File: src/rtl/comp16_rr_arbiter.sv
// ---------------------------------------------------------------------------
// comp16_rr_arbiter
//
// Shares a single 16-bit unsigned magnitude comparator between N_REQ
// requesters in the reservoir readout path. A round-robin arbiter picks one
// pending requester and latches its operand pair. The shared comparator then
// evaluates the pair, and the result is returned as registered lt/gt/eq flags
// together with a one-cycle done pulse to the winner.
//
// Each operation takes three cycles: IDLE -> CMP -> DONE -> IDLE.
//
// Ports:
//   clk        in   system clock, rising edge
//   rst_n      in   asynchronous active-low reset
//   req        in   [N_REQ]        level requests, held until done
//   a_flat     in   [N_REQ*WIDTH]  operand A of requester i at [i*WIDTH +: WIDTH]
//   b_flat     in   [N_REQ*WIDTH]  operand B of requester i, same packing
//   grant      out  [N_REQ]        one-hot winner during CMP and DONE
//   done       out  [N_REQ]        one-hot single-cycle result-valid pulse
//   lt_out     out  A <  B of the last completed compare
//   gt_out     out  A >  B of the last completed compare
//   eq_out     out  A == B of the last completed compare (1 after reset)
//   winner_idx out  [IDX_W]        index of the current or last winner
//   busy       out  high in CMP and DONE
// ---------------------------------------------------------------------------

// Comparator slice chain: four 4-bit stages cascaded from the least
// significant nibble upward. A stage whose nibbles are equal passes through
// the verdict of the stage below it. The lowest stage takes the external seed.
module comp_16bit (
  input  logic [15:0] a,
  input  logic [15:0] b,
  input  logic        lt_in,
  input  logic        gt_in,
  input  logic        eq_in,
  output logic        lt,
  output logic        gt,
  output logic        eq
);

  // One nibble stage; the result is packed as {lt, gt, eq}.
  function automatic logic [2:0] cmp4(input logic [3:0] an, input logic [3:0] bn,
                                      input logic [2:0] casc);
    if (an > bn) begin
      cmp4 = 3'b010;
    end else if (an < bn) begin
      cmp4 = 3'b100;
    end else begin
      cmp4 = casc;
    end
  endfunction

  logic [2:0] c0_s;
  logic [2:0] c1_s;
  logic [2:0] c2_s;
  logic [2:0] c3_s;

  // Ripple the verdict from the low nibble to the high nibble.
  always_comb begin
    c0_s = cmp4(a[3:0],   b[3:0],   {lt_in, gt_in, eq_in});
    c1_s = cmp4(a[7:4],   b[7:4],   c0_s);
    c2_s = cmp4(a[11:8],  b[11:8],  c1_s);
    c3_s = cmp4(a[15:12], b[15:12], c2_s);
    lt   = c3_s[2];
    gt   = c3_s[1];
    eq   = c3_s[0];
  end

endmodule

module comp16_rr_arbiter #(
  parameter int N_REQ = 4,
  parameter int WIDTH = 16,
  parameter int IDX_W = 2
) (
  input  logic                     clk,
  input  logic                     rst_n,
  input  logic [N_REQ-1:0]         req,
  input  logic [N_REQ*WIDTH-1:0]   a_flat,
  input  logic [N_REQ*WIDTH-1:0]   b_flat,
  output logic [N_REQ-1:0]         grant,
  output logic [N_REQ-1:0]         done,
  output logic                     lt_out,
  output logic                     gt_out,
  output logic                     eq_out,
  output logic [IDX_W-1:0]         winner_idx,
  output logic                     busy
);

  localparam int                IW1      = IDX_W + 1;
  localparam logic [IDX_W:0]    N_REQ_V  = IW1'(N_REQ);
  localparam logic [IDX_W-1:0]  LAST_IDX = IDX_W'(N_REQ - 1);
  localparam logic [IDX_W-1:0]  IDX_ONE  = IDX_W'(1);

  typedef enum logic [1:0] {
    ST_IDLE = 2'd0,
    ST_CMP  = 2'd1,
    ST_DONE = 2'd2
  } state_t;

  // Reduce an index sum (at most 2*N_REQ-2) modulo N_REQ.
  function automatic logic [IDX_W-1:0] wrap_idx(input logic [IDX_W:0] s);
    if (s >= N_REQ_V) begin
      wrap_idx = IDX_W'(s - N_REQ_V);
    end else begin
      wrap_idx = s[IDX_W-1:0];
    end
  endfunction

  // One-hot vector with only bit idx set.
  function automatic logic [N_REQ-1:0] onehot(input logic [IDX_W-1:0] idx);
    onehot      = {N_REQ{1'b0}};
    onehot[idx] = 1'b1;
  endfunction

  // Registered state
  state_t             state_r;
  logic [IDX_W-1:0]   rr_ptr_r;
  logic [WIDTH-1:0]   op_a_r;
  logic [WIDTH-1:0]   op_b_r;
  logic [N_REQ-1:0]   grant_r;
  logic [N_REQ-1:0]   done_r;
  logic               lt_r;
  logic               gt_r;
  logic               eq_r;
  logic [IDX_W-1:0]   winner_r;
  logic               busy_r;

  // Next-state values
  state_t             state_s;
  logic [IDX_W-1:0]   rr_ptr_s;
  logic [WIDTH-1:0]   op_a_s;
  logic [WIDTH-1:0]   op_b_s;
  logic [N_REQ-1:0]   grant_s;
  logic [N_REQ-1:0]   done_s;
  logic               lt_s;
  logic               gt_s;
  logic               eq_s;
  logic [IDX_W-1:0]   winner_s;
  logic               busy_s;

  // Arbitration and comparator nets
  logic [WIDTH-1:0]   a_arr [N_REQ];
  logic [WIDTH-1:0]   b_arr [N_REQ];
  logic [N_REQ-1:0]   rot_s;
  logic [IDX_W-1:0]   off_s;
  logic [IDX_W-1:0]   pick_s;
  logic               any_req_s;
  logic               cmp_lt_s;
  logic               cmp_gt_s;
  logic               cmp_eq_s;

  for (genvar g = 0; g < N_REQ; g++) begin : g_unpack
    assign a_arr[g] = a_flat[g*WIDTH +: WIDTH];
    assign b_arr[g] = b_flat[g*WIDTH +: WIDTH];
  end

  // Round-robin pick: rotate req so that bit 0 is rr_ptr, then take the lowest
  // set bit and rotate the offset back to an absolute requester index.
  always_comb begin
    rot_s = {N_REQ{1'b0}};
    off_s = {IDX_W{1'b0}};
    for (int i = 0; i < N_REQ; i++) begin
      rot_s[IDX_W'(i)] = req[wrap_idx({1'b0, rr_ptr_r} + IW1'(i))];
    end
    // Scan high to low so that the lowest set offset is the one kept.
    for (int i = N_REQ - 1; i >= 0; i--) begin
      off_s = rot_s[IDX_W'(i)] ? IDX_W'(i) : off_s;
    end
    pick_s    = wrap_idx({1'b0, rr_ptr_r} + {1'b0, off_s});
    any_req_s = |req;
  end

  // The comparator only ever sees the latched operands, with the equal seed.
  comp_16bit u_cmp (
    .a     (op_a_r),
    .b     (op_b_r),
    .lt_in (1'b0),
    .gt_in (1'b0),
    .eq_in (1'b1),
    .lt    (cmp_lt_s),
    .gt    (cmp_gt_s),
    .eq    (cmp_eq_s)
  );

  // FSM next state and next values for all registered outputs.
  always_comb begin
    state_s  = state_r;
    rr_ptr_s = rr_ptr_r;
    op_a_s   = op_a_r;
    op_b_s   = op_b_r;
    grant_s  = grant_r;
    done_s   = done_r;
    lt_s     = lt_r;
    gt_s     = gt_r;
    eq_s     = eq_r;
    winner_s = winner_r;
    busy_s   = busy_r;
    case (state_r)
      ST_IDLE: begin
        if (any_req_s) begin
          state_s  = ST_CMP;
          op_a_s   = a_arr[pick_s];
          op_b_s   = b_arr[pick_s];
          winner_s = pick_s;
          grant_s  = onehot(pick_s);
          done_s   = {N_REQ{1'b0}};
          busy_s   = 1'b1;
        end else begin
          state_s  = ST_IDLE;
          grant_s  = {N_REQ{1'b0}};
          done_s   = {N_REQ{1'b0}};
          busy_s   = 1'b0;
        end
      end
      ST_CMP: begin
        state_s = ST_DONE;
        lt_s    = cmp_lt_s;
        gt_s    = cmp_gt_s;
        eq_s    = cmp_eq_s;
        done_s  = onehot(winner_r);
      end
      ST_DONE: begin
        state_s  = ST_IDLE;
        done_s   = {N_REQ{1'b0}};
        grant_s  = {N_REQ{1'b0}};
        busy_s   = 1'b0;
        // The pointer moves just past the winner, so every other pending
        // requester is served before this one can win again.
        rr_ptr_s = (winner_r == LAST_IDX) ? {IDX_W{1'b0}} : winner_r + IDX_ONE;
      end
      default: begin
        state_s = ST_IDLE;
        grant_s = {N_REQ{1'b0}};
        done_s  = {N_REQ{1'b0}};
        busy_s  = 1'b0;
      end
    endcase
  end

  // State and output registers; a reset mid-operation drops the compare silently.
  always_ff @(posedge clk or negedge rst_n) begin
    if (!rst_n) begin
      state_r  <= ST_IDLE;
      rr_ptr_r <= {IDX_W{1'b0}};
      op_a_r   <= {WIDTH{1'b0}};
      op_b_r   <= {WIDTH{1'b0}};
      grant_r  <= {N_REQ{1'b0}};
      done_r   <= {N_REQ{1'b0}};
      lt_r     <= 1'b0;
      gt_r     <= 1'b0;
      eq_r     <= 1'b1;
      winner_r <= {IDX_W{1'b0}};
      busy_r   <= 1'b0;
    end else begin
      state_r  <= state_s;
      rr_ptr_r <= rr_ptr_s;
      op_a_r   <= op_a_s;
      op_b_r   <= op_b_s;
      grant_r  <= grant_s;
      done_r   <= done_s;
      lt_r     <= lt_s;
      gt_r     <= gt_s;
      eq_r     <= eq_s;
      winner_r <= winner_s;
      busy_r   <= busy_s;
    end
  end

  assign grant      = grant_r;
  assign done       = done_r;
  assign lt_out     = lt_r;
  assign gt_out     = gt_r;
  assign eq_out     = eq_r;
  assign winner_idx = winner_r;
  assign busy       = busy_r;

endmodule

File: config.mk
export PLATFORM = ihp-sg13g2
export DESIGN_NAME = comp16_rr_arbiter
export DESIGN_NICKNAME = d
export VERILOG_FILES = /design/src/rtl/comp16_rr_arbiter.sv
export SDC_FILE = /design/constraint.sdc
export NUM_CORES = 1
export LEC_CHECK = 0
export BUFFER_PORTS_ARGS = -buffer_cell sg13g2_buf_2
export CAP_MARGIN = 20
export CORE_MARGIN = 35
export CORE_UTILIZATION = 58
export CTS_CLUSTER_SIZE = 6
export DETAILED_ROUTE_END_ITERATION = 8
export PLACE_DENSITY = 0.91
export REMOVE_ABC_BUFFERS = 1
export SYNTH_ARGS = -nofsm -noshare
export SYNTH_HDL_FRONTEND = slang
export SYNTH_HIERARCHICAL = 1
export SYNTH_SLANG_ARGS = --single-unit
File: constraint.sdc
create_clock -name clk -period 2.9 [get_ports clk]
set_input_delay 0.87 -clock clk [delete_from_list [all_inputs] [get_ports clk]]
set_output_delay 0.87 -clock clk [all_outputs]
set_load 0.1 [all_outputs]
==> key figures, run 1 <==
Drt
  • Final wirelength: 22300 µm
  • Initial drt markers: between 400 and 500
  • Vias: 4865
  • Drt first pass iters: 5
  • Post-route DRC: 0
  • Final ANT Viol Nets: 0
  • Via/cell ratio: 6.35
  • Average wire per standard cell: ~29 µm

Floorplanning
  • Core Rows: 29
  • Die X: 185 µm
  • Core area: approximately 13000 µm²
  • Io pins: 148
  • Tap cells: 0
  • Die height: 185 µm
  • Full die area: 34300 µm²
  • Initial core utilization: 61.1%

Timing
  • RSZ-0062 raised after global routing: no
  • Clock skew: 0.00601 ns
  • PnR worst setup slack: between 0.8 and 0.9 ns
  • Final-report max-slew violation count: 0
  • Final worst path period share: a little over two thirds
  • Maximum clock rate: 490 MHz
  • Setup tns final: 0 ns
  • Worst Tran Pin Value: 0.379 ns
  • Final min period: 2.04 ns
  • Max-slew headroom: between 80% and 90%
  • Final-report setup violation count: 0
  • Final Hold Fails: 0
  • Max-fanout violation count: 0

Pwr
  • Power per cell area: about 430 nW/µm²
  • Sw power: 1600 µW
  • Pint: 2240 µW
  • Maximum vdd drop: approximately 9000 µV
  • Sequential share of power: 41.5%
  • Logic pwr share: between 50% and 60%
  • Clk pwr share: 7.0%
  • P_leak: 0.275 µW
  • Switching share of power: 41.8%
  • Overall Power: between 3000 and 4000 µW

Job
  • Max cap viols: 0

Synthesis
  • Sequential cell area fraction in the yosys report: 31.9%
  • Simple-gate share of the synthesized area: 28.9%
  • Compound-Gate Fraction of Synth Area: 22.4%
  • Post-Syn Area per Cell: 13.2 µm²
  • Syn Inst Count: 581
  • Post-synthesis xor/xnor area fraction: under 10%
  • Synth cell types: 33
  • Mux cell area share after synthesis: less than 1%
  • Synth Flop Type: dfrbpq_1
  • Top post-synthesis cells by area: dfrbpq_1, nand2b_1, a21oi_1
  • Synth warn: 4
  • #FFs+latches synth: 50
  • Main combinational cell family by area after synthesis: simple AND/OR/NAND/NOR gates
  • Post-Syn Area: 7680 µm²
  • Yosys top cell area share: 31.9%
  • Cell taking the most area after synthesis: dfrbpq_1

Clocking
  • Worst skew pair latency: 0.24 ns
  • Clock Sinks: 50
  • Clock root buffer: buf_4
  • CTS resizes: 0
  • H-tree levels: 3
  • TritonCTS clock tree: built
  • Num CTS Buffers: 9
  • CTS Hold Buffers Added: 0
  • Reg clk slew, reported paths: 0.05 ns
  • # Post-CTS Setup Buffers: 0
  • Clk buf depth: 2

Finish
  • Post-layout util: 71.2%
  • P&R area growth vs syn: 16.5%
  • Fraction of layout instances using a drive strength above 1: 21.1%
  • # nets final: 896
  • Post-route cell area: 8950 µm²
  • Antenna fix cells: 0

Global routing
  • Initial antenna violation count: 0
  • Largest net degree at the start of global routing: 9
  • GRT Util Overall: 8.37%
  • Gr ovfl total: 0
  • Number of global-route vias before repair: 4749
  • First-pass GRT wire length: 32700 µm

Worst setup path
  • Arr. time, crit path: 2.15 ns
  • FF-to-FF path depth: 7
  • Worst path bufs/invs: 4
  • Crit. End Element: register
  • Slowest CP cell: o21ai_1
  • RR Startpoint: rr_ptr_r[1]
  • CP Cell Sequence: buf_2 > buf_1 > nand2b_1 > o21ai_1 > buf_2 > buf_1 > a221oi_1 > a22oi_1
  • Kind of cell adding the most delay to the critical path: buffers and inverters
  • CP Launch Type: primary input
  • Critical path required time: 3.00 ns
  • Worst Setup SP: req[0]
  • CP max FO: 8
  • Max incr delay on CP: 0.32 ns
  • WS Path Type: primary input to register
  • Critical Path Stages: 8

Place
  • Placement Cell Area: 8790 µm²
  • Post-DP HPWL: about 19000 µm
  • Pre-CTS setup slack: 0.638 ns
  • PortBufs: 147
  • Final RePlAce weighted congestion: 0.570

Status
  • Status: completed

Worst hold path
  • Cell depth of the worst hold path: 2
  • Worst Hold Class: register to register
  • Min-delay src: eq_out
[sequential cells by signal (all words and copies together), names as in the netlist]
| signal | count |
|---|---|
| busy | 1 |
| done | 4 |
| eq_out | 1 |
| grant | 4 |
| gt_out | 1 |
| lt_out | 1 |
| op_a_r | 16 |
| op_b_r | 16 |
| rr_ptr_r | 2 |
| state_r | 2 |
| winner_idx | 2 |
[synthesized netlist by cell type (6+ instances only)]
cell and instances:
nor2b_1 9, buf_2 15, a21oi_1 67, nand3_1 32, a221oi_1 38, o21ai_1 13, nor3_1 35, dfrbpq_1 50
inv_1 49, buf_8 14, xor2_1 6, nand2_1 75, nand2b_1 77, a21o_1 6, a22oi_1 34, nor2_1 7
nor4_1 8, buf_1 16
[worst reg2reg max path: stages (launching register included)]
cell and delay [ns]:
dfrbpq_1 0.25, buf_1 0.17, nand2b_1 0.11, o21ai_1 0.32, buf_2 0.23, buf_1 0.19, a221oi_1 0.12, a22oi_1 0.10
[final cells by class]
| type | instances | area [µm²] |
|---|---|---|
| tie cells | 3 | 21.8 |
| clock buffers | 9 | 131 |
| repair buffers | 221 | 1870 |
| multi-input cells | 427 | 4170 |
| fillers | 641 | 3620 |
| flip-flops and latches | 50 | 2450 |
| clock inverters | 6 | 32.7 |
| inverters | 50 | 278 |
[per-stage QoR]
stage | hold slack (ns) | instances
2_1_floorplan | 0.263 | 530
3_3_place_gp | 0.274 | 751
3_5_place_dp | 0.276 | 751
4_1_cts | 0.288 | 766
5_1_grt | 0.311 | 766
6_report | 0.291 | 766
[layer usage]
| metal | up-vias | wire length [µm] | global-route usage [%] |
|---|---|---|---|
| Metal1 | 2438 | - | - |
| Metal2 | 2141 | 11300 | 21.3 |
| Metal3 | 284 | 9540 | 12.9 |
| Metal4 | 2 | 1450 | 0.180 |
| Metal5 | - | 4 | 0 |
[final timing paths]
path	endpoint	slack, ns
min in group asynchronous	op_b_r[6]	0.89
worst max-delay path	op_a_r[8]	0.86
worst min register to register	eq_out	0.29
max in group asynchronous	op_b_r[11]	1.45
worst min-delay path	eq_out	0.29
worst max register to register	op_a_r[8]	1.29
[cell families after synthesis]
logic type	count (synthesis)
AOI/OAI and AO/OA	158
buffers and inverters	102
other	2
xor gates and xnor gates	10
and+or+nand+nor	256
muxes	3
DFF	50
[power by group through the flow]
stage	logic (µW)	registers [µW]	clock network, µW
2_1_floorplan	1070	1860	0
3_3_place_gp	1860	1590	0
3_5_place_dp	1940	1600	0
4_1_cts	1950	1590	273
5_1_grt	2160	1620	297
6_report	1980	1590	270
[layout by cell type, fill, tap and decap left out, drive strengths merged]
master,n
buf,230
nand2b,77
nand2,75
a21oi,67
inv,56
dfrbpq,50
a221oi,38
nor3,35
a22oi,34
nand3,32
o21ai,13
nor2b,11
nor4,9
nor2,7
a21o,6
xor2,6
xnor2,4
nand4,4
and2,3
mux2,2
tielo,2
or3,1
nand3b,1
mux4,1
or2,1
tiehi,1
Note: power is estimated with default switching activity, not from simulation.
==> inputs of run 2 (changes only) <==
--- a/config.mk
+++ b/config.mk
@@ -8,10 +8,10 @@
 export BUFFER_PORTS_ARGS = -buffer_cell sg13g2_buf_2
 export CAP_MARGIN = 20
 export CORE_MARGIN = 35
-export CORE_UTILIZATION = 58
+export CORE_UTILIZATION = 49
 export CTS_CLUSTER_SIZE = 6
 export DETAILED_ROUTE_END_ITERATION = 8
-export PLACE_DENSITY = 0.91
+export PLACE_DENSITY = 0.82
 export REMOVE_ABC_BUFFERS = 1
 export SYNTH_ARGS = -nofsm -noshare
 export SYNTH_HDL_FRONTEND = slang
==> constraint.sdc (replaced) <==
create_clock -name clk -period 1.81 [get_ports clk]
set_input_delay 0.543 -clock clk [delete_from_list [all_inputs] [get_ports clk]]
set_output_delay 0.543 -clock clk [all_outputs]
set_load 0.1 [all_outputs]
==> run 2 against run 1 <==
- clock power rose by 65%
- combinational power rose by 62%
- routed wire length barely moved
- sequential share of layout area fell by 0.38 points
- register-to-register slack got worse by 0.87 ns
- first-iteration DRC count fell by 34%
- via count fell by 0.35%
- final cell count rose by 1.2%
- total power rose by 61%
- setup slack got worse by 0.44 ns
- critical path depth did not move
- critical endpoint is now op_a_r[5]
- highest routed layer unchanged
==> key figures, run 2 (synthesis results as in run 1) <==
Drt
  • Final ANT Viol Nets: 0 (unchanged)
  • Drt first pass iters: 5 (unchanged)
  • Via/cell ratio: 6.26 (was 6.35)
  • Initial drt markers: 300 (was 458)
  • Post-route DRC: 0 (unchanged)
  • Final wirelength: 22300 µm (about the same)
  • Average wire per standard cell: 28.8 µm (was 29.1 µm)
  • Vias: 4848 (was 4865)

Floorplanning
  • Initial core utilization: 50.9% (was 61.1%)
  • Core area: 15100 µm² (was 12600 µm²)
  • Die height: 195 µm (was 185 µm)
  • Die X: 195 µm (was 185 µm)
  • Io pins: 148 (unchanged)
  • Tap cells: 0 (unchanged)
  • Full die area: 38100 µm² (was 34300 µm²)
  • Core Rows: 32 (was 29)

Worst setup path
  • Arr. time, crit path: 1.51 ns (was 2.15 ns)
  • Worst Setup SP: req[1] (was req[0])
  • Max incr delay on CP: 0.18 ns (was 0.32 ns)
  • Crit. End Element: register (unchanged)
  • WS Path Type: primary input to register (unchanged)
  • Slowest CP cell: buf_1 (was o21ai_1)
  • CP Cell Sequence: buf_2 > buf_2 > buf_1 > buf_1 > nand2b_1 > nand3_1 > a21oi_1 > a22oi_1 (was buf_2 > buf_1 > nand2b_1 > o21ai_1 > buf_2 > buf_1 > a221oi_1 > a22oi_1)
  • CP Launch Type: primary input (unchanged)
  • CP max FO: 8 (unchanged)
  • Critical path required time: 1.93 ns (was 3.00 ns)
  • RR Startpoint: op_b_r[6] (was rr_ptr_r[1])

Worst hold path
  • Min-delay src: eq_out (unchanged)
  • Worst Hold Class: register to register (unchanged)

Timing
  • PnR worst setup slack: 0.419 ns (was 0.859 ns)
  • Final min period: 1.39 ns
  • Worst Tran Pin Value: 0.305 ns (was 0.379 ns)
  • Final worst path period share: between 70% and 80%
  • Final Hold Fails: 0 (unchanged)
  • Max-fanout violation count: 0 (unchanged)
  • Max-slew headroom: 87.8% (was 84.9%)
  • Maximum clock rate: 719 MHz
  • Final-report max-slew violation count: 0 (unchanged)
  • RSZ-0062 raised after global routing: no (unchanged)
  • Final-report setup violation count: 0 (unchanged)
  • Clock skew: 0.00383 ns (was 0.00601 ns)

Place
  • Final RePlAce weighted congestion: 0.556 (was 0.570)
  • Placement Cell Area: 8920 µm² (was 8790 µm²)
  • Post-DP HPWL: 18900 µm (was 18800 µm)
  • PortBufs: 147 (unchanged)
  • Pre-CTS setup slack: 0.172 ns (was 0.638 ns)

Finish
  • Antenna fix cells: 0 (unchanged)
  • # nets final: 905 (was 896)
  • Sequential Area: 2450 µm² (unchanged)
  • P&R area growth vs syn: 18.2% (was 16.5%)
  • Fraction of layout instances using a drive strength above 1: 21.8% (was 21.1%)
  • Biggest regs: op_a_r x16, op_b_r x16 (unchanged)
  • Commonest cells after routing, fill and taps aside: buf_2, nand2b_1, nand2_1 (unchanged)
  • Commonest non-fill, non-tap cell in the layout: buf_2 (unchanged)
  • Post-route cell area: 9080 µm² (was 8950 µm²)
  • Area of the multi-input gates: 4170 µm² (unchanged)
  • FILL cells: 896 (was 641)
  • Post-layout util: 60.1% (was 71.2%)

Clocking
  • TritonCTS clock tree: built (unchanged)
  • Worst skew pair latency: 0.24 ns (about the same)
  • Num CTS Buffers: 9 (unchanged)
  • CTS resizes: 0 (unchanged)
  • Reg clk slew, reported paths: 0.05 ns (about the same)
  • Clock root buffer: buf_4 (unchanged)
  • H-tree levels: 3 (unchanged)
  • # Post-CTS Setup Buffers: 0 (unchanged)
  • CTS Hold Buffers Added: 0 (unchanged)
  • Clock Sinks: 50 (unchanged)
  • Clk buf depth: 2 (unchanged)

Pwr
  • Maximum vdd drop: 17400 µV (was 9260 µV)
  • Overall Power: 6200 µW (was 3840 µW)
  • Power per cell area: 682 nW/µm² (was 429 nW/µm²)
  • P_leak: 0.413 µW (was 0.275 µW)

Global routing
  • Gr ovfl total: 0 (unchanged)
  • Largest net degree at the start of global routing: 9 (unchanged)
  • Initial antenna violation count: 0 (unchanged)
  • Number of global-route vias before repair: 4720 (was 4749)
  • First-pass GRT wire length: 32500 µm (was 32700 µm)
  • GRT Util Overall: 7.37% (was 8.37%)

Status
  • Status: completed (unchanged)

Job
  • Max cap viols: 0 (unchanged)
## run 2: cell types whose count changed in the layout (fill, tap and decap cells not counted)
| cell | change |
|---|---|
| buf_4 | +1 |
| buf_2 | +3 |
| buf_1 | +2 |
| buf_8 | +3 |
## run 2: area by class of cell
type                    count  area share, %
multi-input cells         427           45.9
flip-flops and latches     50           27.0
repair buffers            230           22.0
inverters                  50           3.06
clock buffers               9           1.44
clock inverters             6          0.360
tie cells                   3          0.240
## run 2: critical path: cells and delay by family
family | cells | cell delay (ns)
buffers and inverters | 4 | 0.59
AND/OR/NAND/NOR | 2 | 0.19
AO/OA/AOI/OAI | 2 | 0.19
## run 2: path summary, 6_finish.rpt
path / depth (start not counted) / slack, ns / endpoint
worst max-delay path: 8 / 0.42 / op_a_r[5]
worst min-delay path: 2 / 0.30 / eq_out
worst max register to register: 7 / 0.42 / eq_out
worst min register to register: 2 / 0.30 / eq_out
max in group asynchronous: 3 / 0.80 / grant[1]
min in group asynchronous: 1 / 0.51 / op_a_r[4]
## run 2: report_power, final
| group | total (µW) | internal, µW | switching, µW |
|---|---|---|---|
| Clock | 445 | 193 | 251 |
| Sequential | 2540 | 2250 | 297 |
| Combinational | 3210 | 1210 | 2000 |
| Total | 6200 | 3650 | 2550 |
## run 2: routing by layer
layer   vias up  global-route usage, %  wire [µm]
Metal5        -                      0         21
Metal4        8                      0       1210
Metal3      221                   11.6       9650
Metal2     2158                   18.6      11400
Metal1     2461                      -          -
## run 2: through the flow
| step | instances | hold WS [ns] | setup TNS [ns] |
|---|---|---|---|
| finish | 775 | 0.297 | 0 |
| global route | 775 | 0.318 | 0 |
| CTS | 775 | 0.295 | 0 |
| detailed placement | 760 | 0.281 | 0 |
| global placement | 760 | 0.275 | 0 |
| floorplan | 530 | 0.263 | -7.78 |
